<file path="config.mk">
export PLATFORM = ihp-sg13g2
export DESIGN_NAME = spin_wheel_n
export DESIGN_NICKNAME = d
export VERILOG_FILES = /design/src/rtl/spin_pkg.sv /design/src/rtl/wheel_coast_ctr.sv /design/src/rtl/spin_wheel_n.sv
export SDC_FILE = /design/constraint.sdc
export NUM_CORES = 1
export LEC_CHECK = 0
export BUFFER_PORTS_ARGS = -buffer_cell sg13g2_buf_4
export CAP_MARGIN = 20
export CORE_MARGIN = 24
export CORE_UTILIZATION = 60
export DETAILED_ROUTE_END_ITERATION = 8
export PLACE_DENSITY = 0.85
export SETUP_SLACK_MARGIN = 0.02
export SLEW_MARGIN = 20
export SYNTH_ARGS = -nofsm -noshare
export SYNTH_HDL_FRONTEND = slang
export SYNTH_SLANG_ARGS = --single-unit
export TNS_END_PERCENT = 100
</file>
<file path="constraint.sdc">
create_clock -name clk_i -period 2.57 [get_ports clk_i]
set_clock_uncertainty 0.05 [all_clocks]
set_input_delay 0 -clock clk_i [delete_from_list [all_inputs] [get_ports clk_i]]
set_output_delay 0 -clock clk_i [all_outputs]
set_load 0.05 [all_outputs]
</file>
<file path="src/rtl/spin_pkg.sv">
// Shared types and helpers for the parametrised LED wheel.
// State encoding and the modulo position increment.
package spin_pkg;

    typedef enum logic [1:0] {
        ST_SPIN,
        ST_COAST,
        ST_STOPPED
    } state_e;

    function automatic int unsigned pos_inc(
        input int unsigned pos,
        input int unsigned n_pos
    );
        return (pos + 1 >= n_pos) ? 0 : pos + 1;
    endfunction

endpackage

</file>
<file path="src/rtl/wheel_coast_ctr.sv">
// Coast timing for the wheel: each step waits one tick longer than the last.
// Owns the gap length, the tick count inside a gap and the remaining steps.
module wheel_coast_ctr #(
    parameter int RAND_W = 4
) (
    input  logic              clk_i,
    input  logic              rst_ni,
    input  logic              load_i,
    input  logic [RAND_W-1:0] rand_i,
    input  logic              tick_i,
    output logic              step_o,
    output logic              last_o
);

    localparam int GAP_W = RAND_W + 1;
    localparam logic [GAP_W-1:0] GAP_MAX = GAP_W'(1) << RAND_W;

    logic [GAP_W-1:0]  gap_q, gap_d;
    logic [GAP_W-1:0]  gap_cnt_q, gap_cnt_d;
    logic [RAND_W-1:0] left_q, left_d;
    logic              step;

    // No steps remain once the count is exhausted, even on a tick.
    assign step = tick_i && (left_q != '0)
               && (gap_cnt_q + GAP_W'(1) == gap_q);

    always_comb begin
        gap_d     = gap_q;
        gap_cnt_d = gap_cnt_q;
        left_d    = left_q;
        if (load_i) begin
            left_d    = rand_i;
            gap_d     = GAP_W'(1);
            gap_cnt_d = '0;
        end else if (step) begin
            gap_cnt_d = '0;
            left_d    = left_q - RAND_W'(1);
            if (gap_q != GAP_MAX) begin
                gap_d = gap_q + GAP_W'(1);
            end
        end else if (tick_i && left_q != '0) begin
            gap_cnt_d = gap_cnt_q + GAP_W'(1);
        end
    end

    always_ff @(posedge clk_i or negedge rst_ni) begin
        if (!rst_ni) begin
            gap_q     <= GAP_W'(1);
            gap_cnt_q <= '0;
            left_q    <= '0;
        end else begin
            gap_q     <= gap_d;
            gap_cnt_q <= gap_cnt_d;
            left_q    <= left_d;
        end
    end

    assign step_o = step;
    assign last_o = (left_q == '0) || (step && left_q == RAND_W'(1));

endmodule

</file>
<file path="src/rtl/spin_wheel_n.sv">
// N-position spinning wheel with random coast-down, guess evaluation
// and a saturating hit score.
module spin_wheel_n
    import spin_pkg::*;
#(
    parameter  int N_POS   = 6,
    parameter  int RAND_W  = 4,
    parameter  int SCORE_W = 4,
    localparam int POS_W   = ($clog2(N_POS) > 1) ? $clog2(N_POS) : 1
) (
    input  logic               clk_i,
    input  logic               rst_ni,
    input  logic               tick_i,
    input  logic               stop_i,
    input  logic [RAND_W-1:0]  rand_i,
    input  logic [N_POS-1:0]   guess_i,
    output logic [POS_W-1:0]   pos_o,
    output logic               running_o,
    output logic               done_o,
    output logic               hit_o,
    output logic [SCORE_W-1:0] score_o
);

    state_e             state_q, state_d;
    logic [POS_W-1:0]   pos_q, pos_d;
    logic [SCORE_W-1:0] score_q, score_d;
    logic               stop_q;
    logic               running_q, running_d;
    logic               done_q, done_d;
    logic               hit_q, hit_d;
    logic               stop_rise;
    logic               load;
    logic               coast_tick;
    logic               step;
    logic               last;
    logic [POS_W-1:0]   pos_next;

    assign stop_rise  = stop_i & ~stop_q;
    assign coast_tick = tick_i & (state_q == ST_COAST);
    assign pos_next   = POS_W'(pos_inc(32'(pos_q), N_POS));

    wheel_coast_ctr #(
        .RAND_W (RAND_W)
    ) u_coast (
        .clk_i  (clk_i),
        .rst_ni (rst_ni),
        .load_i (load),
        .rand_i (rand_i),
        .tick_i (coast_tick),
        .step_o (step),
        .last_o (last)
    );

    always_comb begin
        state_d = state_q;
        pos_d   = pos_q;
        score_d = score_q;
        hit_d   = hit_q;
        done_d  = 1'b0;
        load    = 1'b0;
        unique case (state_q)
            ST_SPIN: begin
                if (tick_i) pos_d = pos_next;
                if (stop_rise) begin
                    load    = 1'b1;
                    state_d = ST_COAST;
                end
            end
            ST_COAST: begin
                if (step) pos_d = pos_next;
                // Evaluate against the position the wheel lands on.
                if (last) begin
                    state_d = ST_STOPPED;
                    done_d  = 1'b1;
                    hit_d   = guess_i[pos_d];
                    if (guess_i[pos_d] && score_q != '1) begin
                        score_d = score_q + SCORE_W'(1);
                    end
                end
            end
            ST_STOPPED: begin
                if (stop_rise) state_d = ST_SPIN;
            end
            default: state_d = ST_SPIN;
        endcase
        running_d = (state_d != ST_STOPPED);
    end

    always_ff @(posedge clk_i or negedge rst_ni) begin
        if (!rst_ni) begin
            state_q   <= ST_SPIN;
            pos_q     <= '0;
            score_q   <= '0;
            stop_q    <= 1'b0;
            running_q <= 1'b1;
            done_q    <= 1'b0;
            hit_q     <= 1'b0;
        end else begin
            state_q   <= state_d;
            pos_q     <= pos_d;
            score_q   <= score_d;
            stop_q    <= stop_i;
            running_q <= running_d;
            done_q    <= done_d;
            hit_q     <= hit_d;
        end
    end

    assign pos_o     = pos_q;
    assign running_o = running_q;
    assign done_o    = done_q;
    assign hit_o     = hit_q;
    assign score_o   = score_q;

endmodule

</file>
==> metrics.md <==
| Metric | Value |
|---|---|
| Share of layout cells above drive strength 1 | `12.9%` |
| Ant diodes | `0` |
| Die Span X | `119 um` |
| FILL cells | `227` |
| Worst min path class | `in2reg` |
| Syn Inst Count | `195` |
| Inserted Clock Buffers | `5` |
| Crit path max-delay cell type | `nor3_2` |
| Pre-CTS setup slack | `0.505 ns` |
| CTS root buffer | `buf_4` |
| Cells along the critical path | `buf_1 > nand4_1 > xnor2_1 > nor3_2 > mux2_1 > a221oi_1 > o21ai_1 > mux2_1` |
| RSZ-0062 raised after global routing | `no` |
| Antenna violations before repair | `0` |
| Slew HR | `85.9%` |
| CP max stage delay | `0.30 ns` |
| Crit start category | `register` |
| Post-cts sizing count | `0` |
| WS Path Type | `reg2reg` |
| Synth cell types | `28` |
| Routability congestion estimate | `0.492` |
| Count of final hold-check violations | `0` |
| Clock Path Buffers | `2` |
| Period Utilization, post-route | `83.1%` |
| CTS tree | `built` |
| Hold buffers post-CTS | `6` |
| Crit path max fanout | `7` |
| Slew @ Worst Pin | `0.354 ns` |
| Post-synth net total | `209` |
| Pleak | `103 nW` |
| Vias | `1495` |
| Leading area contributor after synthesis | `dfrbpq_1` |
| Largest net degree at the start of global routing | `9` |
| Synth-to-layout area growth | `15.0%` |
| Initial drt markers | `149` |
| Seq/Total Area, Yosys | `43.7%` |
| GRT overflow | `0` |
| Synth top area share | `43.7%` |
| Max Cap Viol | `0` |
| Final min period | `2.14 ns` |
| Setup tns final | `0 ns` |
| Primary FF master, synth | `dfrbpq_1` |
| HP Start | `tick_i` |
| TAP cells | `0` |
| Hold path endpoint | `pos_o[2]$_DFFE_PN0P_` |
| Critical path capture point type | `register` |
| Final ANT Viol Nets | `0` |
| Via density | `6.44` |
| Total track usage | `5.87%` |
| Routed wire length | `5710 um` |
| Worst Hold Depth | `6` |
| WP data required | `2.60 ns` |
| Final Util | `72.5%` |
| Clk sink count | `27` |
| Initial Util | `63.0%` |
| Reg-to-reg critical path startpoint | `u_coast.gap_cnt_q[0]$_DFFE_PN0P_` |
| FF/Latch Area | `1320 um^2` |
| Final Setup Violations | `0` |
| # DRC | `0` |
| Routed len/inst | `24.6 um` |
| Die height | `119 um` |
| Largest cells by area after synthesis | `dfrbpq_1, o21ai_1, nand2_1` |
| Worst-path clk slew | `0.05 ns` |
| Detailed Place HPWL | `4480 um` |
| Flop-to-flop setup slack | `0.43 ns` |
| Core area | `4800 um^2` |
| Port Buffers | `23` |
| Die ar. | `14200 um^2` |
| Skew-Pair Late Insertion Delay | `0.20 ns` |
| FMAX | `468 MHz` |
| Number of global-route vias before repair | `1507` |
| Multi-input combinational cell area | `1510 um^2` |
| Peak supply drop | `5690 uV` |
| Post-CTS Setup Bufs | `0` |
| Post-Synthesis Cell Area | `3030 um^2` |
| Final Cell Area | `3480 um^2` |
| Slew Viols, Final | `0` |
| Worst setup margin | `0.435 ns` |
| Synthesized flop and latch total | `27` |
| Crit path arrival time | `2.16 ns` |
| Reg2reg end | `score_o[1]$_DFFE_PN0P_` |
| Max-fanout violation count | `0` |
| Syn_area_per_cell | `15.5 um^2` |
| Syn. warnings | `1` |
| Rows | `18` |
| H-tree Lvls | `2` |
| Status | `completed` |
| First-pass GRT wire length | `9310 um` |
| Nets | `247` |
| Post-DP Area | `3310 um^2` |
| Most frequent cell on the critical path | `mux2_1` |
| Worst Reg-to-Reg Cells | `8` |
| Io pins | `24` |
| Pwr Density | `482 nW/um^2` |
| Pre-Repair DR Iteration Count | `4` |
[worst max path at each step]
stage / startpoint / endpoint / slack, ns
2_1_floorplan: u_coast.gap_cnt_q[0]$_DFFE_PN0P_ / score_o[1]$_DFFE_PN0P_ / 0.82
3_3_place_gp: u_coast.gap_cnt_q[0]$_DFFE_PN0P_ / score_o[1]$_DFFE_PN0P_ / 0.64
3_5_place_dp: u_coast.gap_cnt_q[0]$_DFFE_PN0P_ / score_o[1]$_DFFE_PN0P_ / 0.50
4_1_cts: u_coast.gap_cnt_q[0]$_DFFE_PN0P_ / score_o[1]$_DFFE_PN0P_ / 0.48
5_1_grt: u_coast.gap_cnt_q[0]$_DFFE_PN0P_ / score_o[1]$_DFFE_PN0P_ / 0.31
6_report: u_coast.gap_cnt_q[0]$_DFFE_PN0P_ / score_o[1]$_DFFE_PN0P_ / 0.43
[layer usage]
layer	global-route usage, %	routed length [um]	vias up	share of wire [%]
Metal4	0.101	336	0	5.9
Metal5	0	0	-	0
Metal2	16.1	3120	671	55
Metal3	8.26	2250	64	39
Metal1	-	-	760	-
[sequential cells by signal, summed over array words and instances (netlist names), 2 cells and up]
name	count
pos_o	3
score_o	4
state_q	2
u_coast.gap_cnt_q	5
u_coast.gap_q	5
u_coast.left_q	4
[synth_stat cells, drive strengths merged, types with 2 or more instances]
cell and number:
dfrbpq 27, nor3 8, and2 4, nand2b 4, xnor2 11, nand2 22
xor2 8, a21oi 8, nand3b 3, inv 15, buf 6, a221oi 5
a21o 2, o21ai 19, nand4 4, nand3 8, mux2 8, nor2 21
a22oi 4, nor2b 5
[where the power goes]
part | internal, W | switching [W]
clock | 0.0000731 | 0.0000858
combinational | 0.000264 | 0.000384
sequential | 0.000763 | 0.000107
total | 0.00110 | 0.000577
[cell families (layout without fill, tap and decap cells)]
| family | Yosys count | in the layout | share of synthesized area, % |
|---|---|---|---|
| AND/OR/NAND/NOR | 82 | 82 | 23.2 |
| AO/OA/AOI/OAI | 38 | 38 | 12.8 |
| flip-flops | 27 | 27 | 43.7 |
| buffers and inverters | 21 | 58 | 6.42 |
| XOR/XNOR | 19 | 19 | 9.11 |
| multiplexers | 8 | 8 | 4.80 |
[worst max-delay path: cells and delay by family, from the launching register on]
family | cells | cell delay (ns)
flops | 1 | 0.24
mux | 2 | 0.40
compound gates | 2 | 0.37
simple gates | 2 | 0.55
xor+xnor | 1 | 0.26
buf+inv | 1 | 0.15
[cells in the final DEF, fill, tap and decap left out]
cell type,Yosys,routed
o21ai_1,19,19
nor3_2,1,1
xor2_1,8,8
a221oi_1,5,5
xnor2_1,11,11
dlygate4sd3_1,0,6
a21oi_1,8,8
nor2b_2,1,1
a21o_1,2,2
nor3_1,7,7
inv_1,15,16
nand2_1,22,22
nand4_1,4,4
dfrbpq_1,27,27
buf_1,2,8
or2_1,1,1
nand2b_1,4,4
nand3_1,8,8
or4_1,1,1
nand3b_1,3,3
nor2_1,21,21
a22oi_1,4,4
nor4_1,1,1
nor2b_1,4,4
and2_1,4,4
buf_4,2,28
mux2_1,8,8
[metrics by stage]
step | hold slack (ns) | total power [W] | std cells
after floorplan | -0.0178 | 0.00135 | 195
after CTS | 0.0945 | 0.00168 | 232
after global routing | 0.113 | 0.00178 | 232
final | 0.101 | 0.00168 | 232
after detailed placement | 0.0463 | 0.00151 | 220
after global placement | 0.0460 | 0.00147 | 220
[cell type report]
cell class	count	share of cell area, %
flip-flops and latches	27	38.0
repair buffers	37	14.1
clock inverters	1	0.156
multi-input cells	147	43.4
clock buffers	5	2.08
inverters	15	2.34
Power figures use the tool's default switching activity.
